==> config.mk <==
export PLATFORM = ihp-sg13g2
export DESIGN_NAME = johnson_ptr_sync
export DESIGN_NICKNAME = d
export VERILOG_FILES = /design/src/rtl/johnson_pkg.sv /design/src/rtl/sync_dff_chain_arn.sv /design/src/rtl/johnson_ptr_sync.sv
export SDC_FILE = /design/constraint.sdc
export NUM_CORES = 1
export LEC_CHECK = 0
export ABC_AREA = 1
export BUFFER_PORTS_ARGS = -buffer_cell sg13g2_buf_2
export CAP_MARGIN = 0
export CORE_ASPECT_RATIO = 1.2
export CORE_MARGIN = 30
export CORE_UTILIZATION = 49
export CTS_CLUSTER_DIAMETER = 40
export DETAILED_ROUTE_END_ITERATION = 7
export HOLD_SLACK_MARGIN = 0.08
export PLACE_DENSITY = 0.78
export SLEW_MARGIN = 20
export SYNTH_ARGS = -nofsm -noshare
export SYNTH_HDL_FRONTEND = slang
export SYNTH_SLANG_ARGS = --single-unit
==> constraint.sdc <==
create_clock -name i_clk -period 1 [get_ports i_clk]
set_input_delay 0.15 -clock i_clk [delete_from_list [all_inputs] [get_ports i_clk]]
set_output_delay 0.15 -clock i_clk [all_outputs]
set_load 0.01 [all_outputs]
==> src/rtl/johnson_pkg.sv <==
// ============================================================================
// Module      : johnson_pkg
// Description : Johnson-code constants and helpers (legality check, next code)
// Revision    : 1.0 - initial release
// ============================================================================
`default_nettype none

package johnson_pkg;

  // Widest Johnson code the helpers accept; callers zero-extend narrower codes.
  localparam int unsigned JC_MAX_W = 64;

  localparam logic [JC_MAX_W-1:0] JC_ZERO = '0;

  function automatic logic [JC_MAX_W-1:0] jc_mask(input int unsigned w);
    logic [JC_MAX_W-1:0] m;
    if (w >= JC_MAX_W) m = '1;
    else               m = (JC_MAX_W'(1) << w) - JC_MAX_W'(1);
    return m;
  endfunction

  // Legal codes are 0..01..1 or its complement within the low w bits.
  function automatic logic jc_is_legal(input logic [JC_MAX_W-1:0] jc,
                                       input int unsigned         w);
    logic [JC_MAX_W-1:0] m;
    logic [JC_MAX_W-1:0] v;
    logic [JC_MAX_W-1:0] nv;
    m  = jc_mask(w);
    v  = jc & m;
    nv = ~jc & m;
    return (((v & (v + JC_MAX_W'(1))) & m) == '0) ||
           (((nv & (nv + JC_MAX_W'(1))) & m) == '0);
  endfunction

  function automatic logic [JC_MAX_W-1:0] jc_next(input logic [JC_MAX_W-1:0] jc,
                                                  input int unsigned         w);
    logic msb;
    msb = |(jc & (JC_MAX_W'(1) << (w - 1)));
    return ((jc << 1) | JC_MAX_W'(~msb)) & jc_mask(w);
  endfunction

endpackage

`default_nettype wire

==> src/rtl/sync_dff_chain_arn.sv <==
// ============================================================================
// Module      : sync_dff_chain_arn
// Description : N-stage, W-bit flop synchronizer, async active-low reset to 0
// Revision    : 1.0 - initial release
// ============================================================================
`default_nettype none

module sync_dff_chain_arn #(
  parameter int N = 2,
  parameter int W = 1
) (
  input  logic         i_clk,
  input  logic         i_rst_n,
  input  logic [W-1:0] i_d,
  output logic [W-1:0] o_q
);

  logic [N-1:0][W-1:0] r_stage;

  always_ff @(posedge i_clk or negedge i_rst_n) begin
    if (!i_rst_n) r_stage <= '0;
    else          r_stage <= {r_stage[N-2:0], i_d};
  end

  assign o_q = r_stage[N-1];

endmodule

`default_nettype wire

==> src/rtl/johnson_ptr_sync.sv <==
// ============================================================================
// Module      : johnson_ptr_sync
// Description : Synchronizes a remote Johnson pointer, filters illegal samples
//               and reports them (pulse, sticky flag, saturating counter)
// Revision    : 1.0 - initial release
// ============================================================================
`default_nettype none

module johnson_ptr_sync
  import johnson_pkg::*;
#(
  parameter int    JCW           = 10,
  parameter int    SYNC_STAGES   = 3,
  parameter int    CNT_W         = 8,
  parameter string INSTANCE_NAME = ""
) (
  input  logic             i_clk,
  input  logic             i_rst_n,
  input  logic [JCW-1:0]   i_remote_jc,
  input  logic             i_clr_err,
  output logic [JCW-1:0]   o_jc_sync,
  output logic             o_jc_valid,
  output logic             o_illegal,
  output logic             o_err_sticky,
  output logic [CNT_W-1:0] o_illegal_cnt
);

  localparam int         WARM_W    = $clog2(SYNC_STAGES + 1);
  localparam [WARM_W-1:0] c_warm_end = WARM_W'(SYNC_STAGES);
  localparam [CNT_W-1:0]  c_cnt_max  = {CNT_W{1'b1}};

  if (SYNC_STAGES < 2) begin : g_chk_sync_stages
    $fatal(1, "%s: SYNC_STAGES must be >= 2", INSTANCE_NAME);
  end
  if (JCW < 2) begin : g_chk_jcw
    $fatal(1, "%s: JCW must be >= 2", INSTANCE_NAME);
  end

  logic [JCW-1:0]   w_s_jc;
  logic             w_legal;
  logic             w_flag;
  logic [JCW-1:0]   r_jc_sync;
  logic             r_valid;
  logic [WARM_W-1:0] r_warm_cnt;
  logic             r_illegal;
  logic             r_sticky;
  logic [CNT_W-1:0] r_cnt;

  sync_dff_chain_arn #(
    .N (SYNC_STAGES),
    .W (JCW)
  ) u_sync (
    .i_clk   (i_clk),
    .i_rst_n (i_rst_n),
    .i_d     (i_remote_jc),
    .o_q     (w_s_jc)
  );

  assign w_legal = jc_is_legal(JC_MAX_W'(w_s_jc), JCW);
  // Illegal samples are only reported once the chain holds real remote data.
  assign w_flag  = r_valid && !w_legal;

  always_ff @(posedge i_clk or negedge i_rst_n) begin
    if (!i_rst_n) begin
      r_jc_sync  <= JC_ZERO[JCW-1:0];
      r_valid    <= 1'b0;
      r_warm_cnt <= '0;
      r_illegal  <= 1'b0;
      r_sticky   <= 1'b0;
      r_cnt      <= '0;
    end else begin
      if (w_legal) r_jc_sync <= w_s_jc;

      if (!r_valid) begin
        if (r_warm_cnt == c_warm_end) r_valid    <= 1'b1;
        else                          r_warm_cnt <= r_warm_cnt + 1'b1;
      end

      r_illegal <= w_flag;

      if (i_clr_err) begin
        r_sticky <= 1'b0;
        r_cnt    <= '0;
      end else if (w_flag) begin
        r_sticky <= 1'b1;
        if (r_cnt != c_cnt_max) r_cnt <= r_cnt + 1'b1;
      end
    end
  end

  assign o_jc_sync     = r_jc_sync;
  assign o_jc_valid    = r_valid;
  assign o_illegal     = r_illegal;
  assign o_err_sticky  = r_sticky;
  assign o_illegal_cnt = r_cnt;

endmodule

`default_nettype wire

==> ihp-sg13g2_excerpts/config.mk <==
# Excerpt of ihp-sg13g2/config.mk
# A value set with ?= is a default, which the design's own settings replace.
export DONT_USE_CELLS += \
sg13g2_lgcp_1 \
sg13g2_sighold \
sg13g2_slgcp_1 \
sg13g2_dfrbp_2
export CORE_MARGIN ?= 17.5
export PLACE_DENSITY ?= 0.65
export MIN_ROUTING_LAYER    ?= Metal2
export MAX_ROUTING_LAYER    ?= Metal5
==> ihp-sg13g2_excerpts/tech.lef <==
# Excerpt of ihp-sg13g2/lef/sg13g2_tech.lef
LAYER Metal2
  TYPE ROUTING ;
  DIRECTION VERTICAL ;
  PITCH 0.48 ;
  WIDTH 0.20 ;
END Metal2
LAYER Metal3
  TYPE ROUTING ;
  DIRECTION HORIZONTAL ;
  PITCH 0.42 ;
  WIDTH 0.20 ;
END Metal3
LAYER Metal4
  TYPE ROUTING ;
  DIRECTION VERTICAL ;
  PITCH 0.48 ;
  WIDTH 0.20 ;
END Metal4
LAYER Metal5
  TYPE ROUTING ;
  DIRECTION HORIZONTAL ;
  PITCH 0.42 ;
  WIDTH 0.20 ;
END Metal5
# Excerpt of ihp-sg13g2/lef/sg13g2_stdcell.lef
SITE CoreSite
  CLASS CORE ;
  SIZE 0.48 BY 3.78 ;
END CoreSite
==> ihp-sg13g2_excerpts/setRC.tcl <==
# Excerpt of ihp-sg13g2/setRC.tcl
# Resistance in kohm and capacitance in pF, per um of wire. Final timing uses extracted values instead.
set_layer_rc -layer Metal2 -resistance 2.53519E-03 -capacitance 1.69121E-04
set_layer_rc -layer Metal3 -resistance 1.54329E-03 -capacitance 1.82832E-04
set_layer_rc -layer Metal4 -resistance 6.31424E-04 -capacitance 1.66454E-04
set_layer_rc -layer Metal5 -resistance 6.84051E-04 -capacitance 8.57431E-05
set_wire_rc -signal -resistance 2.07259E-03 -capacitance 1.73072E-04
set_wire_rc -clock -resistance 2.48603E-03 -capacitance 1.44812E-04
==> ihp-sg13g2_excerpts/cells.lib <==
/* Excerpt of the cell library that the flow read, with its values unchanged. It holds, for a
   selection of cell families, the type with the most instances after synthesis of the first run. It
   also covers part of the worst setup path after layout of the first run. Delay tables are given
   for some arcs of that path. Other cells, attributes and tables are omitted. */
/* ihp-sg13g2/lib/sg13g2_stdcell_typ_1p20V_25C.lib */
library (sg13g2_stdcell_typ_1p20V_25C) {
  delay_model : table_lookup;
  capacitive_load_unit (1,pf);
  leakage_power_unit : "1pW";
  time_unit : "1ns";
  voltage_unit : "1V";
  input_threshold_pct_fall : 50;
  input_threshold_pct_rise : 50;
  nom_temperature : 25;
  nom_voltage : 1.2;
  output_threshold_pct_fall : 50;
  output_threshold_pct_rise : 50;
  slew_lower_threshold_pct_fall : 20;
  slew_lower_threshold_pct_rise : 20;
  slew_upper_threshold_pct_fall : 80;
  slew_upper_threshold_pct_rise : 80;
  operating_conditions (sg13g2_stdcell_typ_1p20V_25C) {
    process : 1;
    temperature : 25;
    voltage : 1.2;
  }
  lu_table_template (TIMING_DELAY_7x7ds1) {
    variable_1 : input_net_transition;
    variable_2 : total_output_net_capacitance;
  }
  cell (sg13g2_buf_2) {
    area : 9.072;
    pin (X) {
      direction : "output";
      function : "A";
      timing () {
        related_pin : "A";
        timing_sense : positive_unate;
        timing_type : combinational;
        cell_rise (TIMING_DELAY_7x7ds1) {
          index_1 ("0.0186, 0.0966, 0.174, 0.3294, 0.6408, 1.263, 2.5074");
          index_2 ("0.001, 0.0468, 0.078, 0.1296, 0.216, 0.36, 0.6");
          values ( \
            "0.0560683, 0.126202, 0.169967, 0.241918, 0.362315, 0.562233, 0.895548", \
            "0.0935084, 0.164723, 0.20844, 0.280341, 0.400506, 0.601202, 0.934418", \
            "0.117733, 0.190429, 0.234213, 0.306203, 0.42641, 0.626761, 0.960431", \
            "0.152792, 0.229717, 0.272788, 0.344359, 0.46425, 0.664215, 0.997503", \
            "0.200937, 0.287749, 0.330368, 0.401223, 0.520785, 0.719891, 1.05289", \
            "0.26609, 0.368462, 0.411913, 0.48229, 0.601108, 0.800279, 1.13212", \
            "0.354724, 0.48041, 0.528316, 0.600564, 0.719995, 0.917843, 1.24889" \
          );
        }
      }
    }
    pin (A) {
      direction : "input";
      capacitance : 0.00261926;
    }
  }
  cell (sg13g2_dfrbpq_1) {
    area : 48.9888;
    cell_leakage_power : 510.516;
    pin (Q) {
      direction : "output";
      function : "IQ";
    }
    pin (CLK) {
      direction : "input";
      capacitance : 0.00276968;
    }
    pin (D) {
      direction : "input";
      capacitance : 0.00141962;
    }
    pin (RESET_B) {
      direction : "input";
      capacitance : 0.00508666;
    }
    ff (IQ,IQN) {
      clear : "RESET_B'";
      clocked_on : "CLK";
      next_state : "D";
    }
  }
  cell (sg13g2_dfrbpq_2) {
    area : 50.8032;
    pin (Q) {
      direction : "output";
      function : "IQ";
      timing () {
        related_pin : "CLK";
        timing_sense : non_unate;
        timing_type : rising_edge;
        cell_rise (TIMING_DELAY_7x7ds1) {
          index_1 ("0.0186, 0.0966, 0.174, 0.3294, 0.6408, 1.263, 2.5074");
          index_2 ("0.001, 0.0468, 0.078, 0.1296, 0.216, 0.36, 0.6");
          values ( \
            "0.167479, 0.239245, 0.282804, 0.354412, 0.474129, 0.673521, 1.006", \
            "0.205028, 0.276785, 0.320311, 0.392013, 0.511729, 0.711206, 1.04357", \
            "0.230715, 0.302456, 0.345941, 0.417511, 0.537241, 0.736556, 1.0695", \
            "0.269105, 0.340814, 0.384362, 0.455974, 0.575667, 0.774967, 1.10725", \
            "0.3243, 0.396061, 0.439583, 0.511148, 0.630938, 0.830225, 1.16242", \
            "0.400433, 0.47233, 0.515871, 0.587529, 0.707205, 0.906748, 1.23883", \
            "0.502744, 0.575123, 0.618683, 0.690349, 0.810033, 1.00941, 1.34157" \
          );
        }
      }
    }
    pin (CLK) {
      direction : "input";
      capacitance : 0.00277906;
    }
    pin (D) {
      direction : "input";
      capacitance : 0.00142328;
    }
    pin (RESET_B) {
      direction : "input";
      capacitance : 0.00513072;
    }
    ff (IQ,IQN) {
      clear : "RESET_B'";
      clocked_on : "CLK";
      next_state : "D";
    }
  }
  cell (sg13g2_inv_1) {
    area : 5.4432;
    cell_leakage_power : 63.0032;
    pin (Y) {
      direction : "output";
      function : "!(A)";
    }
    pin (A) {
      direction : "input";
      capacitance : 0.00286745;
    }
  }
  cell (sg13g2_nand2_1) {
    area : 7.2576;
    cell_leakage_power : 81.2456;
    pin (Y) {
      direction : "output";
      function : "!(A*B)";
      timing () {
        related_pin : "B";
        timing_sense : negative_unate;
        timing_type : combinational;
        cell_rise (TIMING_DELAY_7x7ds1) {
          index_1 ("0.0186, 0.0966, 0.174, 0.3294, 0.6408, 1.263, 2.5074");
          index_2 ("0.001, 0.0234, 0.039, 0.0648, 0.108, 0.18, 0.3");
          values ( \
            "0.0264791, 0.090237, 0.133536, 0.204924, 0.324401, 0.523744, 0.855106", \
            "0.0522366, 0.133473, 0.178013, 0.249646, 0.36911, 0.568743, 0.899858", \
            "0.0659379, 0.1681, 0.217453, 0.29175, 0.411651, 0.610547, 0.942475", \
            "0.0840519, 0.222351, 0.284003, 0.369849, 0.497313, 0.699015, 1.03054", \
            "0.106256, 0.301444, 0.384298, 0.495999, 0.649235, 0.869541, 1.20945", \
            "0.131124, 0.403961, 0.522651, 0.673976, 0.877915, 1.15026, 1.53505", \
            "0.154918, 0.530652, 0.699457, 0.919187, 1.20134, 1.57142, 2.06205" \
          );
        }
      }
    }
    pin (A) {
      direction : "input";
      capacitance : 0.00288593;
    }
    pin (B) {
      direction : "input";
      capacitance : 0.00297812;
    }
  }
  cell (sg13g2_o21ai_1) {
    area : 9.072;
    cell_leakage_power : 126.64;
    pin (Y) {
      direction : "output";
      function : "!((A1+A2)*B1)";
    }
    pin (A1) {
      direction : "input";
      capacitance : 0.00337155;
    }
    pin (A2) {
      direction : "input";
      capacitance : 0.0033406;
    }
    pin (B1) {
      direction : "input";
      capacitance : 0.00320963;
    }
  }
}
==> The excerpt's cells in the synthesized netlist of the first run <==
{ "synth_cell_usage": {"columns": ["cell_type", "count", "total_area_um2"], "rows": [
  ["dfrbpq_1", 53, 2596.4],
  ["nand2_1", 43, 312.1],
  ["inv_1", 17, 92.5],
  ["o21ai_1", 12, 108.9],
  ["other types (13)", 49, 475.4],
  ["total", 174, 3585.3]
]} }

==> Slew, load and delay along the final worst setup path of the first run <==
Extracted parasitics: loads include the wires, and delays are computed at the effective capacitance, not at the whole load.
{ "layout_path_start": {"path_kind": "reg2reg", "launch_clk_at_ns": 0.2199} }
{ "layout_path_arcs": {"columns": ["cell_type", "arc", "edges", "wire_delay_in_ns", "input_slew_ns", "load_cap_pF", "cell_delay_ns", "out_arrival_ns"], "rows": [
  ["dfrbpq_2", "CLK -> Q", "rise -> rise", 0.0000, 0.0442, 0.0458, 0.2497, 0.4696],
  ["buf_1", "A -> X", "rise -> rise", 0.0004, 0.1023, 0.0095, 0.1095, 0.5794],
  ["nand2_2", "A -> Y", "rise -> fall", 0.0001, 0.0491, 0.0083, 0.0532, 0.6328],
  ["nand3_1", "A -> Y", "fall -> rise", 0.0001, 0.0418, 0.0041, 0.0424, 0.6753],
  ["nand2_1", "A -> Y", "rise -> fall", 0.0000, 0.0382, 0.0065, 0.0599, 0.7353],
  ["nor2_2", "A -> Y", "fall -> rise", 0.0000, 0.0501, 0.0127, 0.0853, 0.8206],
  ["nand2_2", "A -> Y", "rise -> fall", 0.0002, 0.0718, 0.0099, 0.0642, 0.8851],
  ["nand3_1", "B -> Y", "fall -> rise", 0.0001, 0.0487, 0.0160, 0.0866, 0.9718],
  ["buf_2", "A -> X", "rise -> rise", 0.0002, 0.0951, 0.0173, 0.1180, 1.0900],
  ["nand3_1", "A -> Y", "rise -> fall", 0.0001, 0.0475, 0.0039, 0.0716, 1.1616],
  ["nand2_1", "B -> Y", "fall -> rise", 0.0000, 0.0616, 0.0041, 0.0510, 1.2126]
]} }
{ "layout_capture": {"arrival_ns": 1.2126, "required_ns": 1.1092, "setup_slack_ns": -0.1034} }

==> metrics, run 1 <==
Fin. Hold Viols 0; Total GRT Usage under 10%; die height about 150 um; Period Utilization, post-route 110%; Arr. time, crit path 1.21 ns; Critical Path Slowest Stage Cell dfrbpq_2; number of global-route vias before repair roughly 1.2k; cell family with most CP delay simple AND/OR/NAND/NOR gates; r2r setup slk -0.10 ns; XOR/XNOR Fraction of Synth Area 0%; RSZ-0062 raised after global routing true; area leader, netlist dfrbpq_1; drt wl/cell 21.1 um; Vias/cell between 5 and 6; clock root cell buf_4; Detail Route Metal3 WL between 1500 and 2000 um; FF-to-FF path depth 10; fmax 0.906 GHz; Fin Setup TNS -1.18 ns; simple-gate portion of the synthesized area between 10% and 20%; number of buffers created by CTS 9; Max Slew Vio Count 0; HP Class input pin to asynchronous set/reset pin; CP Cell Sequence buf_1, nand2_2, nand3_1, nand2_1, nor2_2, nand2_2, nand3_1, buf_2, nand3_1, nand2_1; Reg-to-Reg End o_illegal_cnt[3]; grt Metal4 use 0%; share of the synthesized area in the top cell type between 70% and 80%; final instance area ~4600 sq um; Antenna Cells 0; CP Max Fanout 8; die area 21200 sq um; crit end category flip-flop; total core area about 7100 sq um; reg2reg start u_sync.o_q[1]; largest net degree at the start of global routing 9; Congestion Overflow GR 0; WHS roughly 0.15 ns; Cell variety after synth 17; Clock transition at path regs about 0.050 ns; Worst-Margin Slew 0.197 ns; flip-flop and latch count after synthesis 53; Max-slew headroom 92.1%; clock sinks between 50 and 60; CP required between 1 and 1.5 ns; GRT busiest layer Metal2; status complete, but fails checks; leakage power total about 190 nW; syn_nets about 190; VDD IR max 7800 uV; antenna violations before repair 0; Metal2 Use GR about a tenth; # Taps 0; first-pass GRT wire length about 8300 um; First-pass DRT Iterations 4; Cell Area, Placed 4150 sq um; proportion of layout cells with a drive suffix above 1 between 20% and 30%; CTS tree done; power density cells 952 nW/um^2; commonest non-fill, non-tap cell in the layout dfrbpq_1; Pwr Total ~4.3 mW; Post-Synthesis Cells approximately 170; Metal4 Wirelength about 44 um; Initial Utilization 50.8%; Metal3 Usage GRT under 10%; port buffer count 33; post-layout util between 60% and 70%; Filler Cells Inserted 338; most frequent cells in the layout dfrbpq_1, buf_2, nand2_1, buf_1, inv_1; post-route antenna net violation count 0; Min Clock Period, post-route 1.10 ns; max-cap viol count 0; row cnt 24; Routed WL around 5600 um; register area share after synthesis 72.4%; slowest stage delay, CP approximately 0.25 ns; post-synthesis compound-gate area fraction around 3.5%; setup violators final 19; YS warnings 1; io pins 34; violated checks negative setup slack; H-tree depth 3; buffers plus inverters on the worst setup path 2; residual DRC count 0; clock skew around 0.0038 ns; pins over their fanout limit 0; worst skew pair latency around 0.22 ns; routed via count approximately 1.3k; Clock Tree Buf Depth 2; mux cell area share after synthesis just over 1%; Crit Path Class flip-flop to flip-flop; final critical-path setup slack -0.103 ns; most area-consuming cells after synthesis dfrbpq_1, nand2_1, nand3_1; Area Overhead vs Synth 27.1%; largest family of logic cells by synthesized area simple AND/OR/NAND/NOR gates; GPL Wtd Cong 0.490; Synth Cell Area around 3600 sq um; CP dominant cell by count nand3_1; Post-DP HPWL just over 4000 um; NumNets Final 274; Detailed Route Iter0 Violations between 90 and 100; CP Launch Type flip-flop; syn_area_per_cell about 21 sq um; WL Metal2 ~3600 um; Die Wd about 140 um
[power breakdown]
| part | internal, mW | switching [mW] |
|---|---|---|
| Sequential | 3.06 | 0.0589 |
| Clock | 0.385 | 0.421 |
| Combinational | 0.204 | 0.205 |
| Total | 3.65 | 0.685 |
[layout make-up]
type                    instances  area [sq um]  share of cell area [%]
flip-flops and latches         53          2610                    57.2
clock buffers                  13           160                    3.50
clock inverters                 3          16.3                   0.358
repair buffers                 79           778                    17.1
inverters                      18           103                    2.27
multi-input cells             100           894                    19.6
[logic make-up after synthesis]
logic type	after synthesis
flip-flops	53
AND/OR/NAND/NOR	84
AO/OA/AOI/OAI	14
buffers and inverters	21
multiplexers	2
[synthesized netlist by cell type]
cell,instances
dfrbpq_1,53
nand2_2,4
buf_8,1
a21oi_1,2
inv_4,1
nand2_1,43
nor2b_1,1
nor3_2,1
nor3_1,6
nor2_1,12
nand3_1,13
buf_1,2
mux2_1,2
o21ai_1,12
nand4_1,2
inv_1,17
nor2_2,2
[per-stage QoR]
| stage | setup WS [ns] | std cells |
|---|---|---|
| after floorplan | -0.0404 | 174 |
| after detailed placement | -0.0801 | 238 |
| after CTS | -0.0563 | 265 |
| after global placement | -0.0402 | 238 |
| after global routing | -0.159 | 266 |
| final | -0.103 | 266 |
[state kept, by name, indices dropped and copies added, names as in the netlist]
name	flops
u_sync.r_stage	20
o_illegal_cnt	8
o_illegal	1
o_jc_sync	10
o_jc_valid	1
r_warm_cnt	2
o_err_sticky	1
u_sync.o_q	10
[metal layers]
layer	share of wire (%)	up-vias
Metal5	0	-
Metal3	35	12
Metal2	64	547
Metal1	-	775
Metal4	0.78	0
[what timing repair did]
| item | 4_1_cts | 5_1_grt |
|---|---|---|
| resized for setup | 5 | 10 |
| hold endpoints to repair | 10 | 0 |
| hold buffers | 10 | 0 |
| pin swaps | 4 | 7 |
| endpoints found under the setup margin | 19 | 19 |
| setup buffers | 1 | 2 |
[worst max-delay path by stage]
| stage | to | depth (start not counted) | slack, ns | start |
|---|---|---|---|---|
| floorplan | o_illegal_cnt[1] | 12 | -0.04 | u_sync.o_q[1] |
| global placement | o_illegal_cnt[0] | 9 | -0.04 | u_sync.o_q[1] |
| detailed placement | o_illegal_cnt[0] | 9 | -0.08 | u_sync.o_q[1] |
| CTS | o_illegal_cnt[3] | 10 | -0.06 | u_sync.o_q[1] |
| global route | o_illegal_cnt[2] | 10 | -0.16 | u_sync.o_q[1] |
| finish | o_illegal_cnt[3] | 10 | -0.10 | u_sync.o_q[1] |
Power figures use the tool's default switching activity.
==> inputs of run 2 (changes only) <==
ABC_AREA = unset   (was 1)
PLACE_DENSITY = 0.77   (was 0.78)
==> metrics, run 2 <==
status complete, but fails checks (unchanged); violated checks negative setup slack (unchanged); CP Max Fanout 8 (unchanged); max reg flops 20 (unchanged); P_sw 0.680 mW (was 0.685 mW); Cell Area, Placed 4220 sq um (was 4150 sq um); Comb pwr share 10.8% (was 9.4%); area leader, netlist dfrbpq_1 (unchanged); cell with the most instances after synthesis dfrbpq_1 (unchanged); register area share after synthesis 71.3% (was 72.4%); RSZ-0062 raised after global routing true (unchanged); pins over their fanout limit 0 (unchanged); Area Overhead vs Synth 27.4% (was 27.1%); Min Clock Period, post-route 1.10 ns (about the same); leakage power total 190 nW (was 188 nW); final critical-path setup slack -0.104 ns (was -0.103 ns); Clock Tree Buf Depth 2 (unchanged); Net Sw Frac 15.4% (was 15.8%); Worst-Margin Slew 0.239 ns (was 0.197 ns); Cell variety after synth 22 (was 17); clock skew 0.00397 ns (was 0.00380 ns); Pwr Total 4.41 mW (was 4.34 mW); number of global-route vias before repair 1374 (was 1242); most area-consuming cells after synthesis dfrbpq_1, mux2_1, a21oi_1 (was dfrbpq_1, nand2_1, nand3_1); Vias/cell 5.45 (was 5.02); max-cap viol count 0 (unchanged); antenna violations before repair 0 (unchanged); clock sinks 53 (unchanged); WHS 0.138 ns (was 0.147 ns); Max Slew Vio Count 0 (unchanged); Post-Synthesis Cells 148 (was 174); most frequent cells in the layout dfrbpq_1, buf_2, buf_1, mux2_1 (was dfrbpq_1, buf_2, nand2_1, buf_1, inv_1); total core area 7100 sq um (was 7050 sq um); Inst Count DP 213 (was 238); Fin. Hold Viols 0 (unchanged); io pins 34 (unchanged); crit end category flip-flop (unchanged); number of buffers created by CTS 9 (unchanged); fmax 0.906 GHz (about the same); setup violators final 20 (was 19); final cell count without fillers 242 (was 266); final instance area 4640 sq um (was 4560 sq um); HP Class input pin to flip-flop (was input pin to asynchronous set/reset pin); Total GRT Usage 3.78% (was 3.59%); sequential power share 71.2% (was 72.0%); Max-slew headroom 90.5% (was 92.1%); Synth Cell Area 3640 sq um (was 3590 sq um); Detailed Route Iter0 Violations 113 (was 92); H-tree depth 3 (unchanged); cell internal pwr 3.73 mW (was 3.65 mW); setup slack at placement -0.165 ns (was -0.0801 ns); YS warnings 1 (unchanged); Commonest cells post-synth dfrbpq_1, mux2_1, a21oi_1 (was dfrbpq_1, nand2_1, inv_1); # Taps 0 (unchanged); worst skew pair latency 0.22 ns (about the same); post-route antenna net violation count 0 (unchanged); NumNets Final 250 (was 274); GPL Wtd Cong 0.503 (was 0.490); syn_area_per_cell 24.6 sq um (was 20.6 sq um); Clock transition at path regs 0.05 ns (about the same); commonest non-fill, non-tap cell in the layout dfrbpq_1 (unchanged); VDD IR max 4900 uV (was 7800 uV); syn_nets 161 (was 187); Die Wd 139 um (was 138 um); residual DRC count 0 (unchanged); drt wl/cell 23.5 um (was 21.1 um); CTS tree done (unchanged); Period Utilization, post-route 110% (about the same); Post-DP HPWL 4350 um (was 4080 um); clock root cell buf_4 (unchanged); Antenna Cells 0 (unchanged); Crit Path Class flip-flop to flip-flop (unchanged); Arr. time, crit path 1.21 ns (about the same); row cnt 24 (unchanged); CP Launch Type flip-flop (unchanged); Largest Register u_sync.r_stage (unchanged); First-pass DRT Iterations 4 (unchanged); power density cells 949 nW/um^2 (was 952 nW/um^2); largest net degree at the start of global routing 9 (unchanged); Congestion Overflow GR 0 (unchanged); proportion of layout cells with a drive suffix above 1 27.3% (was 28.2%); Routed WL 5680 um (was 5610 um); flip-flop and latch count after synthesis 53 (unchanged); Clk network pwr share 18.0% (was 18.6%); ys flop type dfrbpq_1 (unchanged); CP required 1.11 ns (about the same); Initial Utilization 51.3% (was 50.8%); die height 154 um (about the same); routed via count 1319 (was 1334); share of the synthesized area in the top cell type 71.3% (was 72.4%); port buffer count 33 (unchanged); die area 21400 sq um (was 21200 sq um); first-pass GRT wire length 8950 um (was 8290 um)
[run 2: cell types whose count changed after synthesis, sizes merged, moves of 5 or more]
cell | before | now
mux2 | 2 | 17
nor2b | 1 | 7
nor3 | 7 | 2
nand2 | 47 | 8
nand3 | 13 | 4
a21oi | 2 | 11
nand2b | 0 | 6
nor2 | 14 | 8
o21ai | 12 | 3
inv | 18 | 6
[run 2: final cells by class]
class	instances	area, sq um
clock buffer	13	160
inverter	6	32.7
fill	323	2450
multi-input combinational	84	980
sequential	53	2600
timing repair buffer	83	851
clock inverter	3	16.3
[run 2: critical path, stage by stage (launching register included)]
cell and delay [ns]:
dfrbpq_2 0.19, or2_1 0.10, a21o_1 0.10, a221oi_1 0.17
buf_2 0.13, buf_8 0.09, a21oi_2 0.07, mux2_1 0.14
[run 2: repair_timing]
item,CTS,global route
endpoints found under the setup margin,20,20
pin swaps,9,1
gates resized for setup,11,2
setup buffers,3,0
endpoints found under the hold margin,10,0
hold buffers,10,0
[run 2: final timing paths]
check                                        from                  to  slack, ns  cells after the start
worst max register to register      u_sync.o_q[6]    o_illegal_cnt[1]      -0.10                      7
worst min register to register  u_sync.r_stage[4]  u_sync.r_stage[14]       0.20                      0
min in group asynchronous                 i_rst_n       r_warm_cnt[0]       0.18                      1
max in group asynchronous                 i_rst_n    o_illegal_cnt[7]       0.51                      2
worst min-delay path                    i_clr_err    o_illegal_cnt[7]       0.14                      3
worst max-delay path                u_sync.o_q[6]    o_illegal_cnt[1]      -0.10                      7
[run 2: through the flow]
stage	utilization [%]	TNS, ns
after detailed placement	59.5	-2.27
after global placement	59.5	-1.49
after floorplan	-	-0.414
final	65.4	-1.72
after global routing	65.4	-3.14
after CTS	65.3	-1.46
[run 2: logic make-up (layout without fill, tap and decap cells)]
logic type	count (synthesis)	after routing	share of synthesized area, %
mux	17	17	8.47
simple gates	47	47	11.6
compound gates	20	20	5.73
buf+inv	11	105	2.99
flops	53	53	71.3
[run 2: routing by layer]
layer,track usage [%],vias up,wire [um]
Metal4,0.106,0,158
Metal1,-,731,-
Metal3,5.40,28,2180
Metal5,0,-,0
Metal2,10.2,560,3340
[run 2: power by group through the flow]
stage                     Sequential [mW]  Clock (mW)  Combinational (mW)
after global placement               3.16           0               0.429
after detailed placement             3.17           0               0.446
after floorplan                      3.20           0               0.157
after CTS                            3.14       0.828               0.487
final                                3.14       0.794               0.476
after global routing                 3.15       0.904               0.518
